**config.mk**
```make
export PLATFORM = asap7
export DESIGN_NAME = pkt_tx_arbiter
export DESIGN_NICKNAME = d
export VERILOG_FILES = /design/src/rtl/pkt_arb_pkg.sv /design/src/rtl/pkt_tx_arbiter_rr_pick.sv /design/src/rtl/pkt_tx_arbiter.sv
export SDC_FILE = /design/constraint.sdc
export NUM_CORES = 1
export LEC_CHECK = 0
export BUFFER_PORTS_ARGS = -buffer_cell BUFx2_ASAP7_75t_R
export CAP_MARGIN = 20
export CORE_AREA = 1 1 13.1 18.1
export CORNER = TC
export DETAILED_ROUTE_END_ITERATION = 10
export DIE_AREA = 0 0 14.1 19.1
export GPL_ROUTABILITY_DRIVEN = 1
export HOLD_SLACK_MARGIN = 8.0
export PLACE_DENSITY = 0.88
export SLEW_MARGIN = 10
export SYNTH_ARGS = -nofsm -noshare
export SYNTH_HDL_FRONTEND = slang
export SYNTH_SLANG_ARGS = --single-unit
```
**constraint.sdc**
```tcl
# times in ps, capacitances in fF
create_clock -name clock -period 1060 [get_ports clock]
set_input_delay 212 -clock clock [delete_from_list [all_inputs] [get_ports clock]]
set_output_delay 212 -clock clock [all_outputs]
set_load 0.5 [all_outputs]
```
**src/rtl/pkt_arb_pkg.sv**
```systemverilog
// rtl/pkt_arb_pkg.sv - shared types, default widths and helpers for the packet tx arbiter
package pkt_arb_pkg;

  typedef enum logic {
    IDLE = 1'b0,
    BUSY = 1'b1
  } arb_state_e;

  localparam int DEF_N_PORTS = 4;
  localparam int DEF_DATA_W  = 64;
  localparam int DEF_EMPTY_W = 3;
  localparam int DEF_CH_W    = 6;

  // Adds up to 15 events to a 16-bit counter, sticking at all-ones.
  function automatic logic [15:0] sat_add16(input logic [15:0] a, input logic [3:0] n);
    logic [16:0] s;
    s = {1'b0, a} + {13'd0, n};
    return s[16] ? 16'hFFFF : s[15:0];
  endfunction

endpackage

```
**src/rtl/pkt_tx_arbiter_rr_pick.sv**
```systemverilog
// rtl/pkt_tx_arbiter_rr_pick.sv - combinational round-robin winner select starting after last
module rr_pick #(
  parameter int N_PORTS = 4,
  parameter int IDX_W   = $clog2(N_PORTS)
) (
  input  logic [N_PORTS-1:0] req,
  input  logic [IDX_W-1:0]   last,
  output logic [IDX_W-1:0]   winner,
  output logic               any
);

  always_comb begin
    int unsigned         idx;
    logic [IDX_W-1:0]    cand;
    winner = '0;
    any    = 1'b0;
    idx    = 0;
    cand   = '0;
    for (int i = 1; i <= N_PORTS; i++) begin
      idx  = (int'(last) + i) % N_PORTS;
      cand = IDX_W'(idx);
      if (!any && req[cand]) begin
        any    = 1'b1;
        winner = cand;
      end
    end
  end

endmodule

```
**src/rtl/pkt_tx_arbiter.sv**
```systemverilog
// rtl/pkt_tx_arbiter.sv - packet-atomic round-robin merge of N streams onto one registered egress
module pkt_tx_arbiter
  import pkt_arb_pkg::*;
#(
  parameter int N_PORTS = DEF_N_PORTS,
  parameter int DATA_W  = DEF_DATA_W,
  parameter int EMPTY_W = DEF_EMPTY_W,
  parameter int CH_W    = DEF_CH_W
) (
  input  logic                             clock,
  input  logic                             reset_n,
  input  logic [N_PORTS-1:0][DATA_W-1:0]   in_data,
  input  logic [N_PORTS-1:0]               in_valid,
  input  logic [N_PORTS-1:0]               in_sop,
  input  logic [N_PORTS-1:0]               in_eop,
  input  logic [N_PORTS-1:0][EMPTY_W-1:0]  in_empty,
  output logic [N_PORTS-1:0]               in_ready,
  output logic [DATA_W-1:0]                out_data,
  output logic                             out_valid,
  output logic                             out_sop,
  output logic                             out_eop,
  output logic [EMPTY_W-1:0]               out_empty,
  output logic [CH_W-1:0]                  out_channel,
  input  logic                             out_ready,
  output logic                             err_orphan,
  output logic [15:0]                      orphan_count
);

  localparam int IDX_W = $clog2(N_PORTS);

  arb_state_e          state_q;
  logic [IDX_W-1:0]    gnt_q, last_q, winner;
  logic                any_req;
  logic [DATA_W-1:0]   out_data_q;
  logic                out_valid_q, out_sop_q, out_eop_q;
  logic [EMPTY_W-1:0]  out_empty_q;
  logic [CH_W-1:0]     out_channel_q;
  logic                err_orphan_q;
  logic [15:0]         orphan_count_q, orphan_count_d;
  logic [N_PORTS-1:0]  req, orphan, ready;
  logic [3:0]          orphan_n;
  logic                busy_ready, accept;

  rr_pick #(.N_PORTS(N_PORTS), .IDX_W(IDX_W)) u_pick (
    .req    (req),
    .last   (last_q),
    .winner (winner),
    .any    (any_req)
  );

  // Ready is forced low while reset is asserted so nothing is taken during reset.
  always_comb begin
    req        = in_valid & in_sop;
    orphan     = in_valid & ~in_sop;
    busy_ready = !out_valid_q || out_ready;
    orphan_n   = '0;
    for (int i = 0; i < N_PORTS; i++) orphan_n = orphan_n + {3'b000, orphan[i]};
    orphan_count_d = sat_add16(orphan_count_q, orphan_n);
    ready = '0;
    if (reset_n) begin
      if (state_q == IDLE) ready = orphan;
      else                 ready[gnt_q] = busy_ready;
    end
    accept = (state_q == BUSY) && in_valid[gnt_q] && busy_ready;
  end

  always_ff @(posedge clock or negedge reset_n) begin
    if (!reset_n) begin
      state_q        <= IDLE;
      gnt_q          <= '0;
      last_q         <= IDX_W'(N_PORTS - 1);
      out_data_q     <= '0;
      out_valid_q    <= 1'b0;
      out_sop_q      <= 1'b0;
      out_eop_q      <= 1'b0;
      out_empty_q    <= '0;
      out_channel_q  <= '0;
      err_orphan_q   <= 1'b0;
      orphan_count_q <= '0;
    end else begin
      err_orphan_q <= 1'b0;
      case (state_q)
        IDLE: begin
          err_orphan_q   <= |orphan;
          orphan_count_q <= orphan_count_d;
          if (any_req) begin
            gnt_q   <= winner;
            last_q  <= winner;
            state_q <= BUSY;
          end
        end
        BUSY:    if (accept && in_eop[gnt_q]) state_q <= IDLE;
        default: state_q <= IDLE;
      endcase
      if (accept) begin
        out_data_q    <= in_data[gnt_q];
        out_valid_q   <= 1'b1;
        out_sop_q     <= in_sop[gnt_q];
        out_eop_q     <= in_eop[gnt_q];
        out_empty_q   <= in_empty[gnt_q];
        out_channel_q <= CH_W'(gnt_q);
      end else if (out_ready) begin
        out_valid_q <= 1'b0;
      end
    end
  end

  assign in_ready     = ready;
  assign out_data     = out_data_q;
  assign out_valid    = out_valid_q;
  assign out_sop      = out_sop_q;
  assign out_eop      = out_eop_q;
  assign out_empty    = out_empty_q;
  assign out_channel  = out_channel_q;
  assign err_orphan   = err_orphan_q;
  assign orphan_count = orphan_count_q;

endmodule

```
==> results of run 1 <==
-- power by group through the flow --
stage | clock (mW) | sequential [mW] | combinational (mW)
CTS | 0.0614 | 0.212 | 0.531
global route | 0.0643 | 0.215 | 0.568
global placement | 0 | 0.215 | 0.526
detailed placement | 0 | 0.216 | 0.530
finish | 0.0606 | 0.212 | 0.543
floorplan | 0 | 0.209 | 0.447
-- registers in the layout (all words and copies together), names as in the netlist, 2 cells and up --
register,cells
out_channel,2
gnt_q,2
out_data,64
out_empty,3
orphan_count,16
last_q,2
-- per-stage QoR --
| stage | cells | setup WS (ps) | total power, mW | util (%) | area [sq um] |
|---|---|---|---|---|---|
| global route | 1495 | 480 | 0.847 | 69.0 | 141 |
| global placement | 1476 | 456 | 0.740 | 67.6 | 138 |
| floorplan | 1041 | 491 | 0.655 | - | 113 |
| detailed placement | 1476 | 448 | 0.746 | 67.6 | 138 |
| finish | 1495 | 485 | 0.816 | 69.0 | 141 |
| CTS | 1492 | 497 | 0.805 | 68.4 | 140 |
-- layer usage --
metal  wire [microns]  vias to the layer above  global-route usage (%)
M3               1320                      815                    24.3
M7                  0                        -                       0
M6                  5                        0                   0.717
M4                465                      210                    6.78
M2                772                     4881                    23.3
M1                  -                     3783                       -
M5                217                        6                    5.68
-- final timing paths --
check | start | end | slack, ps
worst max-delay path | reset_n | in_ready[3] | 485
worst min-delay path | out_eop | out_eop | 57
worst max register to register | gnt_q[0] | out_data[14] | 502
worst min register to register | out_eop | out_eop | 57
max in group asynchronous | reset_n | last_q[0] | 708
min in group asynchronous | reset_n | out_data[21] | 154
-- synthesized netlist by cell type, types with 9 or more instances --
cell                     count  area (sq um)
OA211x2_ASAP7_75t_R        138          16.1
OR3x1_ASAP7_75t_R           14          1.22
INVx1_ASAP7_75t_R          234          10.2
AO21x1_ASAP7_75t_R          21          1.84
AND2x2_ASAP7_75t_R          18          1.57
OA21x2_ASAP7_75t_R          74          7.55
BUFx2_ASAP7_75t_R           54          3.94
OAI21x1_ASAP7_75t_R         79          9.21
DFFASRHQNx1_ASAP7_75t_R     94          35.6
BUFx6f_ASAP7_75t_R           9          1.31
OR2x2_ASAP7_75t_R           11         0.962
NAND2x1_ASAP7_75t_R        149          13.0
-- area by class of cell --
cell class | instances | share of cell area, %
clock inverters | 4 | 0.258
tie cells | 98 | 3.03
inverters | 235 | 7.29
well taps | 126 | 2.60
multi-input cells | 542 | 39.9
clock buffers | 12 | 0.949
flip-flops and latches | 94 | 25.2
repair buffers | 384 | 20.8
-- critical path, cell delays in order --
cell and delay (ps):
BUFx3_ASAP7_75t_R 44, AND2x2_ASAP7_75t_R 52, BUFx2_ASAP7_75t_R 20
-- cell families after synthesis --
family                     after synthesis  synth area share, %
AOI/OAI and AO/OA                      320                 33.1
xor gates and xnor gates                 6                0.887
adders and majority gates                3                0.497
buffers and inverters                  307                 15.1
DFF                                     94                 32.8
other                                    2               0.0806
and+or+nand+nor                        213                 17.6
==> metrics.txt, run 1 <==
# TYPE chip_impl_metric gauge
chip_impl_info{name="run_status",value="finished clean"} 1
chip_impl_metric{name="yosys_warnings",unit=""} 1
chip_impl_info{name="cts_tree",value="done"} 1
chip_impl_metric{name="switching_power",unit="mW"} 0.326
chip_impl_metric{name="worst-endpoint-required",unit="ps"} 848
chip_impl_metric{name="detail-route-antenna-nets",unit=""} 0
chip_impl_metric{name="min_path_cells",unit=""} 1
chip_impl_metric{name="pwr-share-clk",unit="%"} 7.4
chip_impl_metric{name="timing_max_transition_violations_final",unit=""} 0
chip_impl_info{name="worst-setup-path-type",value="in -> out"} 1
chip_impl_metric{name="switching_share",unit="%"} 40.0
chip_impl_metric{name="synthesis.instances",unit=""} 945
chip_impl_metric{name="place.port_buffers",unit=""} 375
chip_impl_metric{name="wl_per_cell",unit="microns"} 1.86
chip_impl_metric{name="grt_pass1_vias",unit=""} 9109
chip_impl_metric{name="post_synth_num_cell_types",unit=""} 33
chip_impl_metric{name="latest_clock_arrival_within_the_worst_skew_pair",unit="ps"} 68
chip_impl_info{name="unrepaired_setup_endpoints_after_global_routing",value="no"} 1
chip_impl_info{name="critPathLaunchType",value="input port"} 1
chip_impl_metric{name="postSynthAreaPerCell",unit="sq um"} 0.115
chip_impl_metric{name="tightestPinTransition",unit="ps"} 255
chip_impl_metric{name="relSlewSlack",unit="%"} 20.2
chip_impl_metric{name="final-hold-violation-count",unit=""} 0
chip_impl_metric{name="finalSetupTns",unit="ps"} 0
chip_impl_metric{name="rows",unit=""} 63
chip_impl_metric{name="cts_resized",unit=""} 0
chip_impl_metric{name="grt_first_pass_wirelength",unit="microns"} 4260
chip_impl_metric{name="grt_overflow",unit=""} 0
chip_impl_metric{name="final_net_count",unit=""} 1649
chip_impl_metric{name="cts_buffer_depth",unit=""} 2
chip_impl_metric{name="pin_count_of_the_biggest_net_entering_global_routing",unit=""} 144
chip_impl_metric{name="async_reset_ff_share",unit="%"} 100
chip_impl_metric{name="fillers",unit=""} 1109
chip_impl_info{name="worst_setup_path_end_kind",value="primary output"} 1
chip_impl_metric{name="multiInputGateArea",unit="sq um"} 56.4
chip_impl_metric{name="p_comb_share",unit="%"} 66.6
chip_impl_metric{name="synthToLayoutAreaGrowth",unit="%"} 30.3
chip_impl_metric{name="pwr_density_cell",unit="nW/um^2"} 5770
chip_impl_metric{name="cts_num_sinks",unit=""} 94
chip_impl_metric{name="standby_leakage_power",unit="nW"} 100
chip_impl_metric{name="holdBufCountCts",unit=""} 0
chip_impl_metric{name="setup_violations",unit=""} 0
chip_impl_metric{name="area_enclosed_by_the_die_boundary",unit="sq um"} 269
chip_impl_metric{name="ys_seq_elements",unit=""} 94
chip_impl_metric{name="vias_per_cell",unit=""} 6.48
chip_impl_metric{name="dr_total_vias",unit=""} 9695
chip_impl_metric{name="htree_levels",unit=""} 3
chip_impl_metric{name="detail_route.wirelength",unit="microns"} 2780
chip_impl_metric{name="ratio_of_cells_with_drive_above_1_in_the_final_layout",unit="%"} 47.6
chip_impl_metric{name="cts_setup_buffers",unit=""} 0
chip_impl_metric{name="io-pin-count",unit=""} 380
chip_impl_metric{name="worst_ir_drop_vdd",unit="uV"} 2090
chip_impl_metric{name="layout_worst_path_cycle_share",unit="%"} 54.2
chip_impl_metric{name="p_seq_share",unit="%"} 26.0
chip_impl_metric{name="achievable-frequency",unit="MHz"} 1740
chip_impl_metric{name="post-route-drc-count",unit=""} 0
chip_impl_info{name="final_common_cell",value="BUFx2_ASAP7_75t_R"} 1
chip_impl_metric{name="initial_standard_cell_utilization_of_the_core",unit="%"} 53.0
chip_impl_metric{name="grt_use_total",unit="%"} 12.3
chip_impl_metric{name="mappedNetlistArea",unit="sq um"} 109
chip_impl_info{name="min-delay-path-class",value="reg -> reg"} 1
chip_impl_metric{name="period_minus_slack",unit="ps"} 575
chip_impl_metric{name="drt-initial-drc-count",unit=""} 355
chip_impl_metric{name="finalHoldWorstSlack",unit="ps"} 56.6
chip_impl_info{name="cts-root-buf",value="BUFx4_ASAP7_75t_R"} 1
chip_impl_metric{name="worstPathMaxFanout",unit=""} 50
chip_impl_info{name="yosys_most_used_dff",value="DFFASRHQNx1_ASAP7_75t_R"} 1
chip_impl_metric{name="synth-seq-area-share",unit="%"} 32.8
chip_impl_metric{name="drt_pass_1_iters",unit=""} 4
chip_impl_info{name="most-common-layout-cells",value="BUFx2_ASAP7_75t_R, INVx1_ASAP7_75t_R, NAND2x1_ASAP7_75t_R"} 1
chip_impl_metric{name="cts-buffers-inserted",unit=""} 9
chip_impl_metric{name="cell_internal_pwr",unit="mW"} 0.490
chip_impl_metric{name="antenna_cells",unit=""} 0
chip_impl_metric{name="die-width",unit="microns"} 14.1
chip_impl_metric{name="seqCellArea",unit="sq um"} 35.6
chip_impl_metric{name="design.core.area",unit="sq um"} 205
chip_impl_metric{name="clock_skew",unit="ps"} 6.02
chip_impl_metric{name="crit_arrival",unit="ps"} 363
chip_impl_metric{name="finalWeightedCongestion",unit=""} 0.594
chip_impl_metric{name="clkSlewWorstSetupHoldPaths",unit="ps"} 27
chip_impl_metric{name="drv.max_cap_violation_count",unit=""} 0
chip_impl_metric{name="hpwlAfterDp",unit="microns"} 2180
chip_impl_metric{name="reg2regPathDepth",unit=""} 8
chip_impl_metric{name="floorplan.die.height",unit="microns"} 19.1
Note: power is estimated with default switching activity, not from simulation.
==> inputs of run 2 (changes only) <==
--- a/config.mk
+++ b/config.mk
@@ -7,13 +7,13 @@
 export LEC_CHECK = 0
 export BUFFER_PORTS_ARGS = -buffer_cell BUFx2_ASAP7_75t_R
 export CAP_MARGIN = 20
-export CORE_AREA = 1 1 13.1 18.1
+export CORE_AREA = 1 1 13.6 18.8
 export CORNER = TC
 export DETAILED_ROUTE_END_ITERATION = 10
-export DIE_AREA = 0 0 14.1 19.1
+export DIE_AREA = 0 0 14.6 19.8
 export GPL_ROUTABILITY_DRIVEN = 1
 export HOLD_SLACK_MARGIN = 8.0
-export PLACE_DENSITY = 0.88
+export PLACE_DENSITY = 0.82
 export SLEW_MARGIN = 10
 export SYNTH_ARGS = -nofsm -noshare
 export SYNTH_HDL_FRONTEND = slang
==> constraint.sdc (replaced) <==
# times in ps, capacitances in fF
create_clock -name clock -period 540 [get_ports clock]
set_input_delay 108 -clock clock [delete_from_list [all_inputs] [get_ports clock]]
set_output_delay 108 -clock clock [all_outputs]
set_load 0.5 [all_outputs]
==> metrics.txt, run 2 (synthesized netlist as in run 1, its figures left out) <==
# TYPE chip_impl_metric gauge
chip_impl_metric{name="detail-route-antenna-nets",unit=""} 0
chip_impl_metric{name="wl_per_cell",unit="microns"} 1.90
chip_impl_metric{name="clkSlewWorstSetupHoldPaths",unit="ps"} 27
chip_impl_metric{name="pwr-share-clk",unit="%"} 7.8
chip_impl_metric{name="grt_overflow",unit=""} 0
chip_impl_metric{name="ratio_of_cells_with_drive_above_1_in_the_final_layout",unit="%"} 47.9
chip_impl_metric{name="rows",unit=""} 65
chip_impl_metric{name="drt-initial-drc-count",unit=""} 154
chip_impl_metric{name="grt_first_pass_wirelength",unit="microns"} 4400
chip_impl_metric{name="placement.cell_area",unit="sq um"} 139
chip_impl_metric{name="final_net_count",unit=""} 1656
chip_impl_metric{name="cell_internal_pwr",unit="mW"} 0.964
chip_impl_metric{name="design.core.area",unit="sq um"} 220
chip_impl_metric{name="global_route.usage.m2",unit="%"} 22.9
chip_impl_metric{name="pin_count_of_the_biggest_net_entering_global_routing",unit=""} 145
chip_impl_metric{name="tightestPinTransition",unit="ps"} 320
chip_impl_metric{name="switching_power",unit="mW"} 0.639
chip_impl_metric{name="cts_buffer_depth",unit=""} 2
chip_impl_metric{name="standby_leakage_power",unit="nW"} 100
chip_impl_metric{name="die-width",unit="microns"} 14.6
chip_impl_metric{name="cts_setup_buffers",unit=""} 0
chip_impl_metric{name="io-pin-count",unit=""} 380
chip_impl_metric{name="htree_levels",unit=""} 3
chip_impl_metric{name="dp_cells",unit=""} 1489
chip_impl_metric{name="dr_total_vias",unit=""} 9748
chip_impl_metric{name="achievable-frequency",unit="MHz"} 2240
chip_impl_metric{name="worstPathMaxFanout",unit=""} 127
chip_impl_metric{name="detail_route.wirelength",unit="microns"} 2860
chip_impl_metric{name="crit_arrival",unit="ps"} 496
chip_impl_info{name="worst-setup-path-type",value="reg -> reg"} 1
chip_impl_metric{name="largest_register_ffs",unit=""} 64
chip_impl_metric{name="antenna_cells",unit=""} 0
chip_impl_metric{name="globalRoutem3Util",unit="%"} 23.0
chip_impl_metric{name="finalWeightedCongestion",unit=""} 0.582
chip_impl_info{name="min-delay-path-class",value="in -> async"} 1
chip_impl_metric{name="latest_clock_arrival_within_the_worst_skew_pair",unit="ps"} 68
chip_impl_metric{name="area_enclosed_by_the_die_boundary",unit="sq um"} 289
chip_impl_metric{name="hpwlAfterDp",unit="microns"} 2250
chip_impl_metric{name="layout_worst_path_cycle_share",unit="%"} 82.6
chip_impl_info{name="critPathLaunchType",value="register"} 1
chip_impl_info{name="final_common_cell",value="BUFx2_ASAP7_75t_R"} 1
chip_impl_metric{name="post_layout_nonfiller_instances",unit=""} 1506
chip_impl_metric{name="vias_per_cell",unit=""} 6.47
chip_impl_metric{name="initial_standard_cell_utilization_of_the_core",unit="%"} 49.4
chip_impl_metric{name="cts_num_sinks",unit=""} 94
chip_impl_metric{name="drv.max_cap_violation_count",unit=""} 0
chip_impl_info{name="cts_tree",value="done"} 1
chip_impl_metric{name="fillers",unit=""} 1257
chip_impl_metric{name="cts_resized",unit=""} 0
chip_impl_metric{name="pwr_density_cell",unit="nW/um^2"} 11300
chip_impl_metric{name="finalSetupTns",unit="ps"} 0
chip_impl_metric{name="seqCellArea",unit="sq um"} 35.6
chip_impl_info{name="globalRoute.busiestLayer",value="M3"} 1
chip_impl_info{name="worst_setup_path_end_kind",value="register"} 1
chip_impl_metric{name="gr-usage-m4",unit="%"} 6.58
chip_impl_metric{name="layout.cell_area.non_filler",unit="sq um"} 142
chip_impl_metric{name="drt_pass_1_iters",unit=""} 4
chip_impl_metric{name="worst-endpoint-required",unit="ps"} 590
chip_impl_info{name="most-common-layout-cells",value="BUFx2_ASAP7_75t_R, INVx1_ASAP7_75t_R, NAND2x1_ASAP7_75t_R"} 1
chip_impl_metric{name="timing_max_transition_violations_final",unit=""} 0
chip_impl_metric{name="cts-buffers-inserted",unit=""} 9
chip_impl_metric{name="relSlewSlack",unit="%"} 0.111
chip_impl_info{name="unrepaired_setup_endpoints_after_global_routing",value="no"} 1
chip_impl_metric{name="worst_ir_drop_vdd",unit="uV"} 3190
chip_impl_metric{name="final-hold-violation-count",unit=""} 0
chip_impl_metric{name="grt_pass1_vias",unit=""} 9260
chip_impl_metric{name="grt_use_total",unit="%"} 11.9
chip_impl_metric{name="p_comb_share",unit="%"} 65.9
chip_impl_info{name="run_status",value="finished clean"} 1
chip_impl_metric{name="clock_skew",unit="ps"} 6.05
chip_impl_metric{name="multiInputGateArea",unit="sq um"} 56.4
chip_impl_metric{name="reg2regPathDepth",unit=""} 7
chip_impl_metric{name="p_seq_share",unit="%"} 26.3
chip_impl_metric{name="setup_violations",unit=""} 0
chip_impl_metric{name="period_minus_slack",unit="ps"} 446
chip_impl_metric{name="switching_share",unit="%"} 39.9
chip_impl_metric{name="floorplan.die.height",unit="microns"} 19.8
chip_impl_metric{name="synthToLayoutAreaGrowth",unit="%"} 30.6
chip_impl_metric{name="post-route-drc-count",unit=""} 0
chip_impl_info{name="cts-root-buf",value="BUFx4_ASAP7_75t_R"} 1
chip_impl_metric{name="total_power",unit="mW"} 1.60
chip_impl_metric{name="place.port_buffers",unit=""} 375
chip_impl_metric{name="holdBufCountCts",unit=""} 0
run 2: cell types whose count changed in the layout (fill, tap and decap cells not counted):
cell,delta
BUFx8_ASAP7_75t_R,-1
BUFx24_ASAP7_75t_R,-2
BUFx6f_ASAP7_75t_R,+1
BUFx10_ASAP7_75t_R,+3
INVx5_ASAP7_75t_R,-2
BUFx3_ASAP7_75t_R,+7
BUFx2_ASAP7_75t_R,+1
INVx3_ASAP7_75t_R,+1
INVx4_ASAP7_75t_R,-1
run 2: path summary, 6_finish.rpt:
check / startpoint / endpoint / slack (ps)
min reg2reg: out_eop / out_eop / 56
min: reset_n / out_data[21] / 50
max in group asynchronous: reset_n / last_q[0] / 280
min in group clock: out_eop / out_eop / 56
max reg2reg: gnt_q[0] / state_q / 94
max: gnt_q[0] / state_q / 94
run 2: routing by layer:
layer,wire length [microns],vias to the layer above
M1,-,3797
M2,855,5026
M3,1320,691
M4,424,234
M5,254,0
M6,0,0
M7,0,-
run 2: power by group through the flow:
stage                     clock, mW  combinational (mW)  sequential, mW
after floorplan                   0               0.877           0.409
after global placement            0                1.03           0.426
after detailed placement          0                1.05           0.429
after CTS                     0.127                1.05           0.422
after global routing          0.133                1.10           0.428
final                         0.125                1.06           0.422
run 2: final cells by class:
| type | instances | share of cell area, % |
|---|---|---|
| multi-input combinational | 542 | 39.8 |
| clock buffer | 14 | 1.16 |
| inverter | 235 | 7.27 |
| timing repair buffer | 391 | 20.8 |
| clock inverter | 2 | 0.103 |
| sequential | 94 | 25.1 |
| tie | 98 | 3.03 |
| tap | 130 | 2.68 |
run 2: metrics by stage:
step	hold WS, ps	setup WS [ps]	utilization, %
2_1_floorplan	54.9	74.9	-
3_3_place_gp	56.6	39.5	63.4
3_5_place_dp	56.7	34.3	63.4
4_1_cts	54.5	95.5	64.3
5_1_grt	53.5	89.3	64.4
6_report	50.4	94.2	64.4
run 2: critical path: stages (launching register included):
cell and delay [ps]:
DFFASRHQNx1_ASAP7_75t_R 107, BUFx6f_ASAP7_75t_R 50, AND2x2_ASAP7_75t_R 70, AO21x1_ASAP7_75t_R 23
AND2x2_ASAP7_75t_R 19, AO21x1_ASAP7_75t_R 24, NAND2x1_ASAP7_75t_R 17, AO21x1_ASAP7_75t_R 27
==> inputs of run 3 (changes only) <==
--- a/config.mk
+++ b/config.mk
@@ -7,13 +7,13 @@
 export LEC_CHECK = 0
 export BUFFER_PORTS_ARGS = -buffer_cell BUFx2_ASAP7_75t_R
 export CAP_MARGIN = 20
-export CORE_AREA = 1 1 13.6 18.8
+export CORE_AREA = 1 1 14.3 19.7
 export CORNER = TC
 export DETAILED_ROUTE_END_ITERATION = 10
-export DIE_AREA = 0 0 14.6 19.8
+export DIE_AREA = 0 0 15.3 20.7
 export GPL_ROUTABILITY_DRIVEN = 1
 export HOLD_SLACK_MARGIN = 8.0
-export PLACE_DENSITY = 0.82
+export PLACE_DENSITY = 0.78
 export SLEW_MARGIN = 10
 export SYNTH_ARGS = -nofsm -noshare
 export SYNTH_HDL_FRONTEND = slang
==> constraint.sdc (replaced) <==
# times in ps, capacitances in fF
create_clock -name clock -period 380 [get_ports clock]
set_input_delay 76 -clock clock [delete_from_list [all_inputs] [get_ports clock]]
set_output_delay 76 -clock clock [all_outputs]
set_load 0.5 [all_outputs]
==> metrics.txt, run 3 (synthesized netlist as in run 1, its figures left out) <==
# TYPE chip_impl_metric gauge
chip_impl_info{name="run_status",value="finished with violations"} 1
chip_impl_info{name="violated_checks",value="setup timing"} 1
chip_impl_metric{name="crit_arrival",unit="ps"} 431
chip_impl_metric{name="antenna_cells",unit=""} 0
chip_impl_metric{name="rows",unit=""} 68
chip_impl_info{name="worstPathCellList",value="BUFx4f -> INVx5 -> AND2x4 -> XNOR2x2 -> XNOR2x2 -> FAx1 -> INVx1 -> FAx1 -> NAND2x1 -> OR3x1 -> OR2x2 -> OR4x1 -> XNOR2x2 -> OR2x2"} 1
chip_impl_metric{name="ratio_of_cells_with_drive_above_1_in_the_final_layout",unit="%"} 49.4
chip_impl_metric{name="dr_total_vias",unit=""} 9795
chip_impl_info{name="unrepaired_setup_endpoints_after_global_routing",value="yes"} 1
chip_impl_metric{name="clock_skew",unit="ps"} 5.05
chip_impl_metric{name="grt_pass1_vias",unit=""} 9513
chip_impl_metric{name="worst-endpoint-required",unit="ps"} 429
chip_impl_info{name="cts_tree",value="done"} 1
chip_impl_metric{name="dp_cells",unit=""} 1525
chip_impl_metric{name="vias_per_cell",unit=""} 6.33
chip_impl_metric{name="final-hold-violation-count",unit=""} 0
chip_impl_metric{name="io-pin-count",unit=""} 380
chip_impl_info{name="final_common_cell",value="BUFx2_ASAP7_75t_R"} 1
chip_impl_metric{name="total_power",unit="mW"} 2.31
chip_impl_metric{name="final_core_util",unit="%"} 60.0
chip_impl_metric{name="design.core.area",unit="sq um"} 243
chip_impl_metric{name="cts_num_sinks",unit=""} 94
chip_impl_metric{name="pin_count_of_the_biggest_net_entering_global_routing",unit=""} 134
chip_impl_metric{name="setup_violations",unit=""} 2
chip_impl_metric{name="latest_clock_arrival_within_the_worst_skew_pair",unit="ps"} 67
chip_impl_info{name="min-delay-path-class",value="in -> reg"} 1
chip_impl_metric{name="finalSetupTns",unit="ps"} -1.19
chip_impl_metric{name="holdBufCountCts",unit=""} 0
chip_impl_metric{name="tightestPinTransition",unit="ps"} 259
chip_impl_metric{name="drv.max_cap_violation_count",unit=""} 0
chip_impl_metric{name="layout_worst_path_cycle_share",unit="%"} 100
chip_impl_metric{name="finalHoldWorstSlack",unit="ps"} 37.3
chip_impl_metric{name="final_net_count",unit=""} 1692
chip_impl_metric{name="initial_standard_cell_utilization_of_the_core",unit="%"} 44.7
chip_impl_metric{name="placement.cell_area",unit="sq um"} 143
chip_impl_metric{name="worst_ir_drop_vdd",unit="uV"} 5420
chip_impl_metric{name="detail-route-antenna-nets",unit=""} 0
chip_impl_metric{name="relSlewSlack",unit="%"} 19.1
chip_impl_metric{name="pwr_density_cell",unit="nW/um^2"} 15900
chip_impl_metric{name="setup_slack",unit="ps"} -1.11
chip_impl_metric{name="grt_overflow",unit=""} 0
chip_impl_metric{name="finalWeightedCongestion",unit=""} 0.574
chip_impl_metric{name="clkSlewWorstSetupHoldPaths",unit="ps"} 28
chip_impl_info{name="cts-root-buf",value="BUFx4_ASAP7_75t_R"} 1
chip_impl_metric{name="layout.cell_area.non_filler",unit="sq um"} 146
chip_impl_metric{name="hpwlAfterDp",unit="microns"} 2300
chip_impl_metric{name="area_enclosed_by_the_die_boundary",unit="sq um"} 317
chip_impl_metric{name="cts-buffers-inserted",unit=""} 9
chip_impl_metric{name="cp_buf_inv_count",unit=""} 3
chip_impl_metric{name="grt_use_total",unit="%"} 10.9
chip_impl_info{name="cp_dominant_cell_by_count",value="XNOR2x2_ASAP7_75t_R"} 1
chip_impl_metric{name="grt_first_pass_wirelength",unit="microns"} 4440
chip_impl_info{name="worst_setup_path_end_kind",value="register"} 1
chip_impl_metric{name="period_minus_slack",unit="ps"} 381
chip_impl_metric{name="drt_pass_1_iters",unit=""} 4
chip_impl_metric{name="post-route-drc-count",unit=""} 0
chip_impl_metric{name="drt-initial-drc-count",unit=""} 239
chip_impl_metric{name="wl_per_cell",unit="microns"} 1.85
chip_impl_metric{name="die-width",unit="microns"} 15.3
chip_impl_metric{name="critPathMaxStageDelay",unit="ps"} 39
chip_impl_info{name="most-common-layout-cells",value="BUFx2_ASAP7_75t_R, INVx1_ASAP7_75t_R, NAND2x1_ASAP7_75t_R"} 1
chip_impl_metric{name="pre_cts_slack",unit="ps"} -84.5
chip_impl_metric{name="floorplan.die.height",unit="microns"} 20.7
chip_impl_metric{name="post_layout_nonfiller_instances",unit=""} 1548
chip_impl_metric{name="htree_levels",unit=""} 3
chip_impl_info{name="worst-setup-path-type",value="in -> reg"} 1
chip_impl_metric{name="cts_buffer_depth",unit=""} 2
chip_impl_info{name="critPathTopFamily",value="simple AND/OR/NAND/NOR gates"} 1
chip_impl_metric{name="detail_route.wirelength",unit="microns"} 2860
chip_impl_metric{name="largest_register_ffs",unit=""} 64
chip_impl_info{name="critPathLaunchType",value="input port"} 1
chip_impl_metric{name="worstPathMaxFanout",unit=""} 3
chip_impl_metric{name="synthToLayoutAreaGrowth",unit="%"} 34.3
chip_impl_metric{name="place.port_buffers",unit=""} 375
chip_impl_metric{name="fillers",unit=""} 1367
chip_impl_metric{name="achievable-frequency",unit="MHz"} 2620
chip_impl_metric{name="timing_max_transition_violations_final",unit=""} 0
chip_impl_metric{name="standby_leakage_power",unit="nW"} 107
chip_impl_info{name="cp_slowest_cell",value="OR4x1_ASAP7_75t_R"} 1
run 3: cell types whose count changed in the layout (fill, tap and decap cells not counted), moves of 3 or more:
cell / previous run / this run
BUFx3_ASAP7_75t_R: 12 / 44
BUFx6f_ASAP7_75t_R: 2 / 7
BUFx2_ASAP7_75t_R: 376 / 373
INVx5_ASAP7_75t_R: 0 / 3
run 3: worst paths after layout:
check                                start               end  slack (ps)  cells past startpoint
setup / recovery                 in_sop[2]  orphan_count[14]          -1                     14
hold / removal                   out_ready         out_valid          37                      3
setup reg to reg           orphan_count[0]  orphan_count[14]           5                     10
hold reg to reg                    out_eop           out_eop          56                      1
max in group asynchronous          reset_n         last_q[0]         255                      2
min in group asynchronous          reset_n  orphan_count[13]          42                      2
run 3: cell type report:
class                   instances  area [sq um]  area share (%)
inverters                     235          10.5            7.18
well taps                     136          3.97            2.72
clock inverters                 3         0.277           0.190
flip-flops and latches         94          35.6            24.4
tie cells                      98          4.29            2.94
multi-input cells             542          56.6            38.8
repair buffers                427          33.0            22.6
clock buffers                  13          1.60            1.10
run 3: where the power goes:
group / switching, mW / internal, mW / leakage [nW]
clock: 0.101 / 0.0827 / 2.40
combinational: 0.744 / 0.792 / 86.8
sequential: 0.0735 / 0.517 / 17.6
run 3: what timing repair did:
action / in CTS / in global routing
endpoints found under the setup margin: 4 / 2
gates cloned: 0 / 0
hold endpoints to repair: 0 / 0
resized for setup: 5 / 4
setup buffers: 3 / 3
pin swaps: 4 / 8
run 3: worst register-to-register path, stage by stage (launching register included):
cell	delay (ps)
DFFASRHQNx1_ASAP7_75t_R	68
XNOR2x2_ASAP7_75t_R	43
FAx1_ASAP7_75t_R	28
INVx1_ASAP7_75t_R	25
FAx1_ASAP7_75t_R	32
NAND2x1_ASAP7_75t_R	17
OR3x1_ASAP7_75t_R	33
OR2x2_ASAP7_75t_R	27
OR4x1_ASAP7_75t_R	39
XNOR2x2_ASAP7_75t_R	29
OR2x2_ASAP7_75t_R	17
run 3: metal layers:
| metal | wire length (microns) | part of all wire [%] | up-vias | global-route usage (%) |
|---|---|---|---|---|
| M7 | 0 | 0 | - | 0 |
| M4 | 432 | 15 | 224 | 6.34 |
| M5 | 237 | 8.3 | 0 | 5.52 |
| M6 | 0 | 0 | 0 | 0 |
| M3 | 1340 | 47 | 678 | 21.3 |
| M1 | - | - | 3869 | - |
| M2 | 852 | 30 | 5024 | 20.6 |
